File: src/rtl/load_store_unit.sv
// Load/store unit: turns byte/half/word CPU accesses into word-aligned memory
// cycles on a big-endian word memory; sub-word stores are read-modify-write.

module lsu_lane (
  input  logic [7:0] mem,
  input  logic [7:0] wbyte,
  input  logic       en,
  output logic [7:0] merged
);
  assign merged = en ? wbyte : mem;
endmodule

module load_store_unit #(
  parameter int MEM_WAIT = 1
) (
  input  logic        clock,
  input  logic        reset,
  input  logic        req,
  input  logic        is_write,
  input  logic [1:0]  size,
  input  logic        sign_ext,
  input  logic [31:0] addr,
  input  logic [31:0] wdata,
  output logic        busy,
  output logic        done,
  output logic [31:0] rdata,
  output logic        error,
  output logic        MemoryRead,
  output logic        MemoryWrite,
  output logic [31:0] Address,
  output logic [31:0] InputData,
  input  logic [31:0] OutputData
);

  typedef enum logic [1:0] {IDLE, READ, WRITE, DONE} state_t;

  state_t      st_q, st_d;
  logic        wr_q, sext_q, err_q;
  logic [1:0]  size_q, off_q;
  logic [29:0] waddr_q;
  logic [31:0] wword_q, rdata_q;
  logic [3:0]  cnt_q;
  logic        bad;

  assign bad = (size == 2'b11) || (size == 2'b01 && addr[0]) ||
               (size == 2'b10 && addr[1:0] != 2'b00);

  always_ff @(posedge clock) begin
    if (reset) st_q <= IDLE;
    else       st_q <= st_d;
  end

  always_comb begin
    st_d = st_q;
    case (st_q)
      IDLE:  if (req) begin
               if (bad)                          st_d = DONE;
               else if (is_write && size == 2'b10) st_d = WRITE;
               else                              st_d = READ;
             end
      READ:  if (cnt_q == 4'd0) st_d = wr_q ? WRITE : DONE;
      WRITE: st_d = DONE;
      DONE:  st_d = IDLE;
      default: st_d = IDLE;
    endcase
  end

  // Byte lanes in word order: lane i is bits [8i+7:8i], so offset k maps to lane ~k.
  logic [3:0][7:0] mem_lanes, wr_lanes, merged;
  logic [3:0]      lane_en;

  assign mem_lanes = OutputData;
  assign wr_lanes  = (size_q == 2'b00) ? {4{wword_q[7:0]}} : {2{wword_q[15:0]}};

  for (genvar g = 0; g < 4; g++) begin : g_lane
    localparam logic [1:0] LI = 2'(g);
    assign lane_en[g] = (size_q == 2'b00) ? (LI == ~off_q) :
                        (size_q == 2'b01) ? (LI[1] == ~off_q[1]) : 1'b1;
    lsu_lane u_lane (
      .mem    (mem_lanes[g]),
      .wbyte  (wr_lanes[g]),
      .en     (lane_en[g]),
      .merged (merged[g])
    );
  end

  logic [7:0]  ld_byte;
  logic [15:0] ld_half;
  logic [31:0] ld_val;

  always_comb begin
    ld_byte = 8'(OutputData >> {~off_q, 3'b000});
    ld_half = 16'(OutputData >> {~off_q[1], 4'b0000});
    case (size_q)
      2'b00:   ld_val = sext_q ? {{24{ld_byte[7]}}, ld_byte} : {24'b0, ld_byte};
      2'b01:   ld_val = sext_q ? {{16{ld_half[15]}}, ld_half} : {16'b0, ld_half};
      default: ld_val = OutputData;
    endcase
  end

  always_ff @(posedge clock) begin
    if (reset) begin
      wr_q    <= 1'b0;
      sext_q  <= 1'b0;
      err_q   <= 1'b0;
      size_q  <= 2'b00;
      off_q   <= 2'b00;
      waddr_q <= '0;
      wword_q <= '0;
      rdata_q <= '0;
      cnt_q   <= '0;
    end else begin
      case (st_q)
        IDLE: if (req) begin
          wr_q    <= is_write;
          sext_q  <= sign_ext;
          err_q   <= bad;
          size_q  <= size;
          off_q   <= addr[1:0];
          waddr_q <= addr[31:2];
          wword_q <= wdata;
          cnt_q   <= 4'(MEM_WAIT - 1);
        end
        READ: begin
          if (cnt_q == 4'd0) begin
            if (wr_q) wword_q <= merged;
            else      rdata_q <= ld_val;
          end else begin
            cnt_q <= cnt_q - 4'd1;
          end
        end
        default: ;
      endcase
    end
  end

  assign busy        = (st_q == READ) || (st_q == WRITE);
  assign done        = (st_q == DONE);
  assign error       = done & err_q;
  assign rdata       = rdata_q;
  assign MemoryRead  = (st_q == READ);
  assign MemoryWrite = (st_q == WRITE);
  assign Address     = (MemoryRead || MemoryWrite) ? {waddr_q, 2'b00} : 32'h0;
  assign InputData   = MemoryWrite ? wword_q : 32'h0;

endmodule

File: config.mk
export PLATFORM = ihp-sg13g2
export DESIGN_NAME = load_store_unit
export DESIGN_NICKNAME = d
export VERILOG_FILES = /design/src/rtl/load_store_unit.sv
export SDC_FILE = /design/constraint.sdc
export NUM_CORES = 1
export LEC_CHECK = 0
export ABC_AREA = 1
export CORE_UTILIZATION = 40
export DETAILED_ROUTE_END_ITERATION = 12
export DONT_BUFFER_PORTS = 1
export PLACE_DENSITY = 0.66
export SLEW_MARGIN = 20
export SYNTH_ARGS = -nofsm -noshare
export SYNTH_HDL_FRONTEND = slang
export SYNTH_SLANG_ARGS = --single-unit
File: constraint.sdc
create_clock -name clock -period 1.25 [get_ports clock]
set_input_delay 0.1875 -clock clock [delete_from_list [all_inputs] [get_ports clock]]
set_output_delay 0.1875 -clock clock [all_outputs]
set_load 0.02 [all_outputs]
# ---- After elaboration in Yosys (flattened, before gate mapping)
# Index checks and enable logic that the tools add are counted.
dict set report totals {
  reg_bits 107
  in_bits 103
  output_inout_bits 101
  elab_cells 83
}
dict set report classes {
  n_addsub 1
  n_eq_ne 16
  shift 2
  n_mux 29
  n_bitwise 4
  n_reduce_logical 19
}
# cell count
set ops {}
lappend ops {{$mux W32} 8}
lappend ops {{$pmux W32 S2} 2}
lappend ops {{$mux W8} 4}
lappend ops {{$shr A32 B5 Y16} 1}
lappend ops {{$shr A32 B5 Y8} 1}
lappend ops {{$reduce_and A5 Y1} 2}
lappend ops {{$eq A2 B2 Y1 const B} 4}
lappend ops {{$mux W2} 4}
lappend ops {{$mux W4} 2}
lappend ops {{$pmux W2 S4} 1}
lappend ops {{$pmux W4 S2} 1}
lappend ops {{$mux W1} 7}
lappend ops {{$eq A2 B1 Y1 const B} 3}
lappend ops {{$logic_not A2 Y1} 3}
lappend ops {{$ne A2 B2 Y1 const B} 3}
lappend ops {{$reduce_and A3 Y1} 2}
lappend ops {{$eq A2 B2 Y1 const A} 2}
lappend ops {{$logic_not A4 Y1} 1}
lappend ops {{$ne A2 B1 Y1 const B} 2}
lappend ops {{$reduce_and A2 Y1} 2}
lappend ops {{$reduce_and A4 Y1} 1}
lappend ops {{$reduce_bool A2 Y1} 2}
lappend ops {{$sub A4 B1 Y4 const B} 1}
lappend ops {{$logic_and A1 B1 Y1} 3}
lappend ops {{6 further kinds} 9}

# ---- Logic depth before layout (Yosys ltp)
# Gate-level depths: netlist of run 1.
dict set report depth {
  depth_word 7
  ltp_mapped 13
  depth_no_buf 10
}

# ---- By module
# Synthesis of run 1 repeated with hierarchy kept, for this count alone.
dict set report unflattened {
  cells_unflattened 931
  area_unflattened_um2 12492.1
}
# mod n_inst cells_per_inst area_each_um2 seq_area_each_um2
set modules_own_cells {}
lappend modules_own_cells {load_store_unit 1 827 11243.8 5241.8}
lappend modules_own_cells {lsu_lane 4 26 312.1 0.0}

# ---- Worst setup path before layout of run 1
# Ideal clock, no wire load.
dict set report synth_timing {
  path_kind {flip-flop to output port}
  from {register st_q[1]}
  to {output Address[10]}
  arrival_ns 0.918
  t_required_ns 1.062
  slack_ns 0.144
  stages_incl_launch_ff 9
  path_cell_list {dfrbpq_1 > inv_1 > nand2_1 > buf_4 > inv_1 > buf_1 > nor2_1 > buf_2 > nor2_1}
}
dict set report synth_between {
  elab_chain_len 3
  elab_cells_between_ends 4
}
# element line
set synth_lines {}
lappend synth_lines {{start: declaration} 37} ;# state_t st_q, st_d;
lappend synth_lines {{start signal: assignment} 50} ;# else st_q <= st_d;
lappend synth_lines {{$eq A2 B1 Y1 or $eq A2 B2 Y1 (tied branches)} {141, 142}}
lappend synth_lines {{$logic_or A1 B1 Y1 *} 143} ;# assign Address = (MemoryRead || MemoryWrite) ? {waddr_q, 2'b00} : 32'h0;
lappend synth_lines {{$mux W32 *} 143}
lappend synth_lines {{end: declaration} 30} ;# output logic [31:0] Address,
# Mark *: on every way between the ends. The rest lies on a longest branch, timed or not.

# ---- Worst setup path in the final report of run 1
dict set report layout_timing {
  from {register st_q[1]}
  to {register wword_q[6]}
}
dict set report layout_between {
  elab_chain_len 3
  elab_cells_between_ends 9
}
# element line
set layout_lines {}
lappend layout_lines {{$eq A2 B1 Y1 or $logic_not A2 Y1 (tied branches)} 113} ;# case (st_q)
lappend layout_lines {{$ne A2 B2 Y1 (no line) (tied with other cells)} n/a}
lappend layout_lines {{$reduce_and A5 Y1 (no line)} n/a}
lappend layout_lines {{end signal: assignment} 121} ;# wword_q <= wdata;
lappend layout_lines {{end signal: assignment} 126} ;# if (wr_q) wword_q <= merged;
lappend layout_lines {{end: declaration} 41} ;# logic [31:0] wword_q, rdata_q;
# Several ways; a longest one is shown, not always the timed one.
# A chain may end at the register's enable or synchronous reset.

==> summary.txt, run 1 <==
Critical path
  • CP Capture Type: register
  • R2R Path Start: st_q[1]
  • Reg2Reg Setup Slack: around 0.032 ns
  • CP max-delay cell: dfrbpq_1
  • Crit-path cells: buf_2, buf_2, nor2_2, nand2_2, o21ai_1, nand2_2, buf_8, nor2_2, nand2b_1, a21oi_2
  • Startpoint types: register
  • WP data required: about 1.4 ns
  • Critical path arrival: 1.39 ns
  • Crit path largest cell delay: roughly 0.17 ns
  • R2r worst-path depth: 10
  • CP max FO: 8
  • RR Endpoint: wword_q[6]
  • Critical path class: reg -> reg

Floorplanning
  • Core Rows: between 40 and 50
  • Die area: approximately 42,000 um^2
  • Core Box Area: roughly 28,000 um^2
  • Die width: roughly 210 um
  • I/O pin total: between 200 and 250
  • Tapcells inserted: 0
  • Starting Density: 41.07%
  • Die extent in y: ~210 um

Clock tree
  • Maximum clock insertion buffer count: 2
  • Clock sink count: about 110
  • CTS tree: done
  • CTS Root Cell: buf_8
  • Total CTS buffers: 17
  • Worst skew pair latency: approximately 0.30 ns
  • Reg clk slew, reported paths: roughly 0.030 ns
  • H-tree Lvls: 4

Power
  • Switching share of power: between 20% and 30%
  • Clock power share: a little over a fifth
  • Combinational group share of total power: a little under a third
  • Worst IR Drop VDD: between 10 and 15 mV
  • Cell internal pwr: around 9.6 mW
  • Part of the power in registers: 47.5%
  • Leakage: between 900 and 1000 nW
  • Power Dens Cells: about 900 nW/um^2
  • Psw: roughly 3.8 mW

Detailed routing
  • Top layer in use: Metal5
  • WL/cell: about 27 um
  • Post-Route WL: around 30,000 um
  • Routed Metal2 length: ~15,000 um
  • Detailed Route Iter0 Violations: 440
  • Vias per cell: 5.632
  • DR pass1 iterations: 5
  • Metal4 wire length: 1476 um
  • WL Metal3: 13,470 um
  • Residual DRC count: 0
  • Routed via count: 6,223
  • Antenna viol nets, final: 0

GRT
  • First-pass GRT wire length: about 44,000 um
  • Initial antenna violation count: 0
  • Vias in the first global route: approximately 6,200
  • GRT Overall Usage: 9.410%
  • GRT overflow: 0
  • Largest net degree at the start of global routing: 17

Synthesis
  • Syn Area/Cell: 13.22 um^2
  • Register bit count reported by yosys: approximately 110
  • Cells after Synth: slightly below 900
  • Sequential share of the synthesized area: 45.16%
  • Ys Warns: 1
  • Netlist cell types: 28
  • Post-Syn Area: about 12,000 um^2

Placement
  • Placed cells: ~1,000
  • Placer Congestion: 0.5763
  • Place WS: -0.03010 ns
  • Placed wire-length estimate: around 24,000 um
  • Port-buffer cells: 0

Min path
  • Hold depth: 2
  • Hold WC Path Type: in -> reg
  • Hold Crit Endpoint: rdata[4]
  • Hold path startpoint: OutputData[4]

STA
  • Fin crit share: a little over nine tenths
  • Max_slew headroom: ~84%
  • Setup violations, final: 0
  • Final hold vios: 0
  • Max-fanout violation count: 1
  • Worst Slack Setup Final: approximately 0.032 ns
  • Total negative setup slack: 0 ns
  • Tightest Pin Transition: between 0.4 and 0.5 ns
  • RSZ-0062 raised after global routing: yes
  • Clk_skew: 0.003936 ns
  • Fmax: between 800 and 900 MHz
  • Final Critical Period: 1.218 ns
  • Max Slew Vio Count: 0

Cells and area
  • Multi-input gate area: 5478 um^2
  • Commonest non-fill, non-tap cell in the layout: nand2_1
  • Fillers: about 1,600
  • FF+latch area: around 5200 um^2
  • Synth-to-layout area growth: 27.70%
  • Commonest non-fill, non-tap cells in the layout: nand2_1 (144), o21ai_1 (129), tiehi (107), dfrbpq_1 (104), nor2_1 (92)
  • Layout cell share with drive strength beyond 1: between 10% and 20%
  • Antenna cell count: 0
  • Finished Layout Cells: 1,105
  • NumNets Final: approximately 1,200

Outcome
  • Failing checks: max-fanout violations
  • Outcome: finished with violations

Run
  • Max-cap viol count: 0
## per-layer routing
layer | track usage [%] | up-vias
Metal4 | 0.3480 | 3
Metal2 | 23.01 | 2785
Metal1 | - | 3234
Metal5 | 0 | -
Metal3 | 15.12 | 201
## power by group through the flow
stage                     Sequential [mW]  Combinational [mW]  Clock (mW)
after detailed placement             6.43                3.26           0
after floorplan                      6.21                2.45           0
after CTS                            6.39                3.71        2.98
after global placement               6.42                3.21           0
after global routing                 6.46                4.50        3.10
final                                6.37                4.11        2.92
## cells in the mapped netlist
library cell | count | area [um^2]
xor2_1 | 1 | 14.52
tielo | 1 | 7.258
nor2_1 | 125 | 907.2
and2_1 | 1 | 9.072
inv_2 | 5 | 36.29
a21oi_1 | 60 | 544.3
nand3_1 | 47 | 426.4
a22oi_1 | 2 | 21.70
nand2_2 | 4 | 43.55
nand4_1 | 1 | 10.89
buf_2 | 17 | 154.2
a21oi_2 | 2 | 29.03
o21ai_1 | 129 | 1170
nand2b_1 | 33 | 299.4
tiehi | 1 | 7.258
inv_8 | 1 | 18.14
buf_16 | 1 | 45.36
dfrbpq_1 | 107 | 5242
nor3_2 | 1 | 16.33
buf_1 | 31 | 225.0
nand2_1 | 152 | 1103
inv_1 | 76 | 413.7
buf_4 | 7 | 101.6
nor3_1 | 25 | 226.8
a21o_1 | 1 | 12.70
nor2b_1 | 37 | 335.7
buf_8 | 6 | 141.5
nor2_2 | 4 | 43.55
## worst max-delay path, delay by kind of cell, from the launching register on
kind	cells	cell delay (ns)
flops	1	0.17
compound gates	2	0.15
buf+inv	3	0.26
simple gates	5	0.50
## registers in the layout (all words and copies together) (netlist names)
name / cells
waddr_q: 30
size_q: 2
rdata: 32
sext_q: 1
cnt_q: 4
err_q: 1
off_q: 2
wr_q: 1
st_q: 2
wword_q: 32
## logic make-up (layout without fill, tap and decap cells)
group | after synthesis | after routing | synth area share, %
xor gates and xnor gates | 1 | 1 | 0.1251
and+or+nand+nor | 430 | 430 | 29.48
other | 2 | 109 | 0.1251
AOI/OAI and AO/OA | 194 | 194 | 15.32
DFF | 107 | 107 | 45.16
buffers and inverters | 144 | 264 | 9.786
## metrics by stage
step,utilization [%],power (mW),hold slack [ns],cell area [um^2]
after floorplan,-,8.659,0.2593,12380
after global placement,45.20,9.631,0.2529,12770
after detailed placement,45.22,9.692,0.2559,12780
after CTS,51.13,13.09,0.0009890,14450
after global routing,52.45,14.06,0.01122,14820
final,52.45,13.41,0.03598,14820
## how the worst max path moves through the flow
stage	startpoint	to	slack, ns	depth (start not counted)
6_report	st_q[1]	wword_q[6]	0.03	10
5_1_grt	st_q[1]	wword_q[5]	-0.08	10
4_1_cts	st_q[1]	Address[21]	-0.02	7
3_5_place_dp	st_q[1]	Address[14]	-0.03	6
3_3_place_gp	st_q[1]	Address[14]	0.01	6
2_1_floorplan	st_q[1]	Address[10]	0.14	8
## area by class of cell
| type | count | share of cell area (%) |
|---|---|---|
| multi-input cells | 625 | 36.96 |
| flip-flops and latches | 107 | 35.40 |
| repair buffers | 160 | 13.85 |
| tie cells | 109 | 5.337 |
| clock buffers | 17 | 5.056 |
| inverters | 82 | 3.219 |
| clock inverters | 5 | 0.1836 |
## repair_timing
item	4_1_cts	5_1_grt
cloned	0	0
pin swaps	2	17
endpoints found under the hold margin	43	2
endpoints found under the setup margin	61	122
hold buffers	34	2
setup buffers	2	9
gates resized for setup	79	47
Note: power is estimated with default switching activity, not from simulation.
==> run 2: changes to the inputs <==
--- a/config.mk
+++ b/config.mk
@@ -9,7 +9,8 @@
 export CORE_UTILIZATION = 40
 export DETAILED_ROUTE_END_ITERATION = 12
 export DONT_BUFFER_PORTS = 1
-export PLACE_DENSITY = 0.66
+export HOLD_SLACK_MARGIN = 0.1
+export PLACE_DENSITY = 0.68
 export SLEW_MARGIN = 20
 export SYNTH_ARGS = -nofsm -noshare
 export SYNTH_HDL_FRONTEND = slang
==> constraint.sdc (replaced) <==
create_clock -name clock -period 1 [get_ports clock]
set_input_delay 0.15 -clock clock [delete_from_list [all_inputs] [get_ports clock]]
set_output_delay 0.15 -clock clock [all_outputs]
set_load 0.02 [all_outputs]
==> summary.txt, run 2 (synthesis gave the netlist of run 1 again) <==
Power
  • Worst IR Drop VDD: around 20 mV
  • Power Dens Cells: approximately 1100 nW/um^2
  • Leakage: between 700 and 800 nW

STA
  • Final Critical Period: between 1 and 1.5 ns
  • Fmax: 757.4 MHz
  • Max-fanout violation count: 1
  • Setup violations, final: roughly 170
  • Total negative setup slack: -30.07 ns
  • Max Slew Vio Count: 0
  • Clk_skew: roughly 0.027 ns
  • Tightest Pin Transition: slightly below 0.2 ns
  • Fin crit share: 132.0%
  • Final hold vios: 0
  • Max_slew headroom: just over 90%
  • RSZ-0062 raised after global routing: yes
  • Worst Slack Setup Final: -0.3203 ns

Floorplanning
  • Die area: around 42,000 um^2
  • I/O pin total: around 200
  • Die extent in y: 205.3 um
  • Starting Density: 41.07%
  • Core Rows: 44
  • Die width: ~210 um
  • Tapcells inserted: 0
  • Core Box Area: about 28,000 um^2

Cells and area
  • Fillers: 1,229
  • FF+latch area: roughly 5300 um^2
  • Commonest non-fill, non-tap cells in the layout: o21ai_1 (129), tiehi (107), buf_1 (103), dlygate4sd3_1 (103), dfrbpq_1 (101)
  • Multi-input gate area: 5968 um^2
  • Synth-to-layout area growth: 65.86%
  • Layout cell share with drive strength beyond 1: just under 30%
  • Commonest non-fill, non-tap cell in the layout: o21ai_1
  • Antenna cell count: 0
  • NumNets Final: 1,404

Critical path
  • Startpoint types: register
  • CP max FO: 7
  • Critical path class: reg -> out
  • Top delay family on crit path: buffers and inverters
  • CP max-delay cell: dfrbpq_2
  • Critical path arrival: between 1 and 1.5 ns
  • CP Capture Type: primary output
  • Crit path largest cell delay: 0.20 ns
  • Crit-path cells: buf_8, inv_4, nand2_2, buf_8, buf_1, buf_8, nor2b_1, buf_2
  • Buf/Inv on CP: 6
  • WP data required: between 0.8 and 0.9 ns
  • Most common cell on crit path: buf_8

Clock tree
  • Reg clk slew, reported paths: around 0.030 ns
  • Maximum clock insertion buffer count: 2
  • CTS Root Cell: buf_8
  • Worst skew pair latency: ~0.31 ns
  • Total CTS buffers: 17
  • H-tree Lvls: 4
  • Clock sink count: about 110
  • CTS tree: done

Placement
  • Placed wire-length estimate: 24,790 um
  • Place WS: -0.2146 ns
  • Placer Congestion: approximately 0.56
  • Port-buffer cells: 0

Detailed routing
  • Metal4 wire length: between 4000 and 5000 um
  • DR pass1 iterations: 4
  • WL/cell: between 20 and 30 um
  • WL Metal3: roughly 16,000 um
  • Routed via count: slightly below 8,000
  • Antenna viol nets, final: 0
  • Top layer in use: Metal5
  • Residual DRC count: 0
  • Routed Metal2 length: roughly 19,000 um
  • Detailed Route Iter0 Violations: between 600 and 700
  • Post-Route WL: between 30,000 and 40,000 um
  • Vias per cell: between 5 and 6

GRT
  • Initial antenna violation count: 0
  • Vias in the first global route: roughly 7,100
  • GRT overflow: 0
  • First-pass GRT wire length: 51,450 um
  • Largest net degree at the start of global routing: 17
  • GRT Overall Usage: roughly 11%

Outcome
  • Failing checks: max-fanout violations, negative setup slack
  • Outcome: finished with violations

Run
  • Max-cap viol count: 0

Min path
  • Hold WC Path Type: in -> reg
[run 2: worst paths after layout]
path,to,cells after the start,slack (ns),from
max,InputData[28],8,-0.32,st_q[0]
max reg2reg,wword_q[18],12,-0.24,st_q[0]
min reg2reg,waddr_q[15],2,0.31,waddr_q[15]
min,wword_q[15],5,0.1,wdata[15]
[run 2: routing by layer]
metal,GRT usage (%),vias up
Metal5,0.09180,-
Metal4,0.8225,17
Metal3,16.46,469
Metal2,27.74,3557
Metal1,-,3658
[run 2: per-stage QoR]
| step | area [um^2] | hold WS (ns) | total power [mW] | cells | util, % |
|---|---|---|---|---|---|
| floorplan | 12640 | 0.2494 | 11.13 | 985 | - |
| global placement | 13920 | 0.2193 | 12.84 | 1121 | 49.25 |
| detailed placement | 13930 | 0.2176 | 12.94 | 1123 | 49.30 |
| CTS | 17390 | 0.1006 | 18.04 | 1275 | 61.52 |
| global route | 19250 | 0.1004 | 21.06 | 1313 | 68.12 |
| finish | 19250 | 0.09917 | 20.26 | 1313 | 68.12 |
[run 2: timing repair]
action,CTS,global route
gates resized for setup,148,198
setup buffers,21,40
hold buffers,101,3
pin swaps,23,50
setup endpoints to repair,166,174
endpoints found under the hold margin,93,3
cloned,0,0
[run 2: area by class of cell]
type                            instances  area share (%)
Multi-Input combinational cell        625           31.00
Inverter                               82           2.790
Tie cell                              109           4.109
Clock buffer                           26           4.232
Timing Repair Buffer                  359           30.44
Sequential cell                       107           27.29
Clock inverter                          5          0.1414
[run 2: worst register-to-register path, stage by stage (launching register included)]
cell	delay [ns]
dfrbpq_2	0.20
buf_8	0.08
buf_8	0.07
nor2_2	0.07
nand2_2	0.06
o21ai_1	0.06
nand2_2	0.09
buf_8	0.11
buf_8	0.08
buf_8	0.07
buf_16	0.08
a21oi_1	0.08
nor2_1	0.08
[run 2: power by group]
part	internal (mW)	switching [mW]	total, mW
registers	7.24	0.765	8.01
clock network	2.52	1.36	3.88
logic	4.54	3.84	8.37
==> run 3: changes to the inputs <==
--- a/config.mk
+++ b/config.mk
@@ -6,6 +6,7 @@
 export NUM_CORES = 1
 export LEC_CHECK = 0
 export ABC_AREA = 1
+export CORE_ASPECT_RATIO = 1.2
 export CORE_UTILIZATION = 40
 export DETAILED_ROUTE_END_ITERATION = 12
 export DONT_BUFFER_PORTS = 1
==> summary.txt, run 3 (synthesis gave the netlist of run 1 again) <==
Outcome
  • Outcome: finished with violations
  • Failing checks: max-fanout violations, negative setup slack

STA
  • Total negative setup slack: -26.05 ns
  • Max Slew Vio Count: 0
  • Hold slack: around 0.11 ns
  • Final hold vios: 0
  • Max_slew headroom: between 90% and 100%
  • Fmax: 786.1 MHz
  • Setup violations, final: 166
  • Clk_skew: between 0.007 and 0.008 ns
  • RSZ-0062 raised after global routing: yes
  • Tightest Pin Transition: between 0.2 and 0.25 ns
  • Worst Slack Setup Final: -0.2722 ns
  • Max-fanout violation count: 1
  • Final Critical Period: ~1.3 ns
  • Fin crit share: 127.2%

GRT
  • Vias in the first global route: between 6,000 and 7,000
  • First-pass GRT wire length: just over 50,000 um
  • Initial antenna violation count: 0
  • GRT overflow: 0
  • Largest net degree at the start of global routing: 17
  • GRT Overall Usage: about 11%

Floorplanning
  • Die width: approximately 190 um
  • Die extent in y: around 220 um
  • Die area: about 42,000 um^2
  • I/O pin total: 204
  • Core Box Area: roughly 28,000 um^2
  • Starting Density: about two fifths
  • Core Rows: 48
  • Tapcells inserted: 0

Clock tree
  • Worst skew pair latency: about 0.3 ns
  • Total CTS buffers: 17
  • CTS Root Cell: buf_8
  • Maximum clock insertion buffer count: 2
  • Clock sink count: about 110
  • H-tree Lvls: 4
  • CTS tree: done
  • Reg clk slew, reported paths: 0.03 ns

Cells and area
  • Cell area after layout: approximately 18,000 um^2
  • Layout cell share with drive strength beyond 1: 26.04%
  • NumNets Final: roughly 1,400
  • Commonest non-fill, non-tap cells in the layout: nand2_1 (129), o21ai_1 (129), tiehi (107), dfrbpq_1 (104), dlygate4sd3_1 (95)
  • Fin util: between 60 and 70%
  • Synth-to-layout area growth: 57.40%
  • Antenna cell count: 0
  • Finished Layout Cells: approximately 1,300

Placement
  • Placer Congestion: slightly below 0.6
  • Placed cell areas: about 14,000 um^2
  • Placed wire-length estimate: 25,070 um
  • Placed cells: 1,111
  • Port-buffer cells: 0

Power
  • Worst IR Drop VDD: 28.96 mV
  • Power Dens Cells: 1071 nW/um^2
  • Leakage: 808.0 nW

Detailed routing
  • Routed via count: approximately 7,500
  • Post-Route WL: around 37,000 um
  • Residual DRC count: 0
  • WL/cell: slightly below 30 um
  • Antenna viol nets, final: 0
  • DR pass1 iterations: 5
  • Detailed Route Iter0 Violations: roughly 550
  • Vias per cell: between 5 and 6

Run
  • Max-cap viol count: 0

Critical path
  • CP max FO: 8
  • Critical path class: reg -> reg
  • WP data required: approximately 1.2 ns
  • Critical path arrival: roughly 1.4 ns
  • CP Capture Type: register
  • Startpoint types: register

Min path
  • Hold WC Path Type: in -> reg
==> run 3: changes by cell type in the layout (fill, tap and decap cells not counted), sizes merged <==
cell	delta
buf	-33
dlygate4sd3	-8
dlygate4sd2	-1
==> run 3: area by class of cell <==
type                       count  area (um^2)
clock buffer                  26        814.7
clock inverter                 5        27.22
fill                        1278         9861
inverter                      82        515.3
multi-input combinational    625         5833
sequential                   107         5247
tie                          109        791.1
timing repair buffer         317         5040
==> run 3: worst paths after layout <==
check | from | end | slack, ns | cells after the start
worst max-delay path | st_q[1] | wword_q[29] | -0.27 | 11
worst min-delay path | OutputData[1] | wword_q[1] | 0.11 | 5
worst max register to register | st_q[1] | wword_q[29] | -0.27 | 11
worst min register to register | waddr_q[23] | waddr_q[23] | 0.31 | 2
==> run 3: what timing repair did <==
item,4_1_cts,5_1_grt
gates resized for setup,78,170
setup buffers,16,25
hold endpoints to repair,87,0
pin swaps,10,40
setup endpoints to repair,155,172
hold buffers,95,0
==> run 3: where the power goes <==
part | total, mW | switching [mW] | internal, mW
Combinational | 7.74 | 3.66 | 4.09
Clock | 3.85 | 1.34 | 2.51
Sequential | 7.97 | 0.731 | 7.24
Total | 19.6 | 5.72 | 13.8
==> run 3: metal layers <==
| metal | global-route usage [%] | wire length (um) |
|---|---|---|
| Metal4 | 0.4254 | 3121 |
| Metal2 | 27.48 | 18510 |
| Metal5 | 0 | 23 |
| Metal3 | 16.33 | 15620 |
==> run 3: stage by stage <==
| step | setup WS [ns] | total power [mW] |
|---|---|---|
| CTS | -0.2117 | 17.56 |
| global route | -0.3514 | 20.36 |
| floorplan | -0.09468 | 11.13 |
| global placement | -0.09369 | 12.76 |
| finish | -0.2722 | 19.56 |
| detailed placement | -0.1281 | 12.84 |
==> run 3: worst max-delay path, cell delays in order, from the launching register on <==
cell,delay [ns]
dfrbpq_2,0.20
inv_2,0.03
nand2_2,0.07
buf_2,0.09
buf_2,0.08
o21ai_1,0.13
nand2_2,0.10
buf_2,0.11
inv_4,0.04
buf_8,0.08
o21ai_1,0.10
a21oi_1,0.11
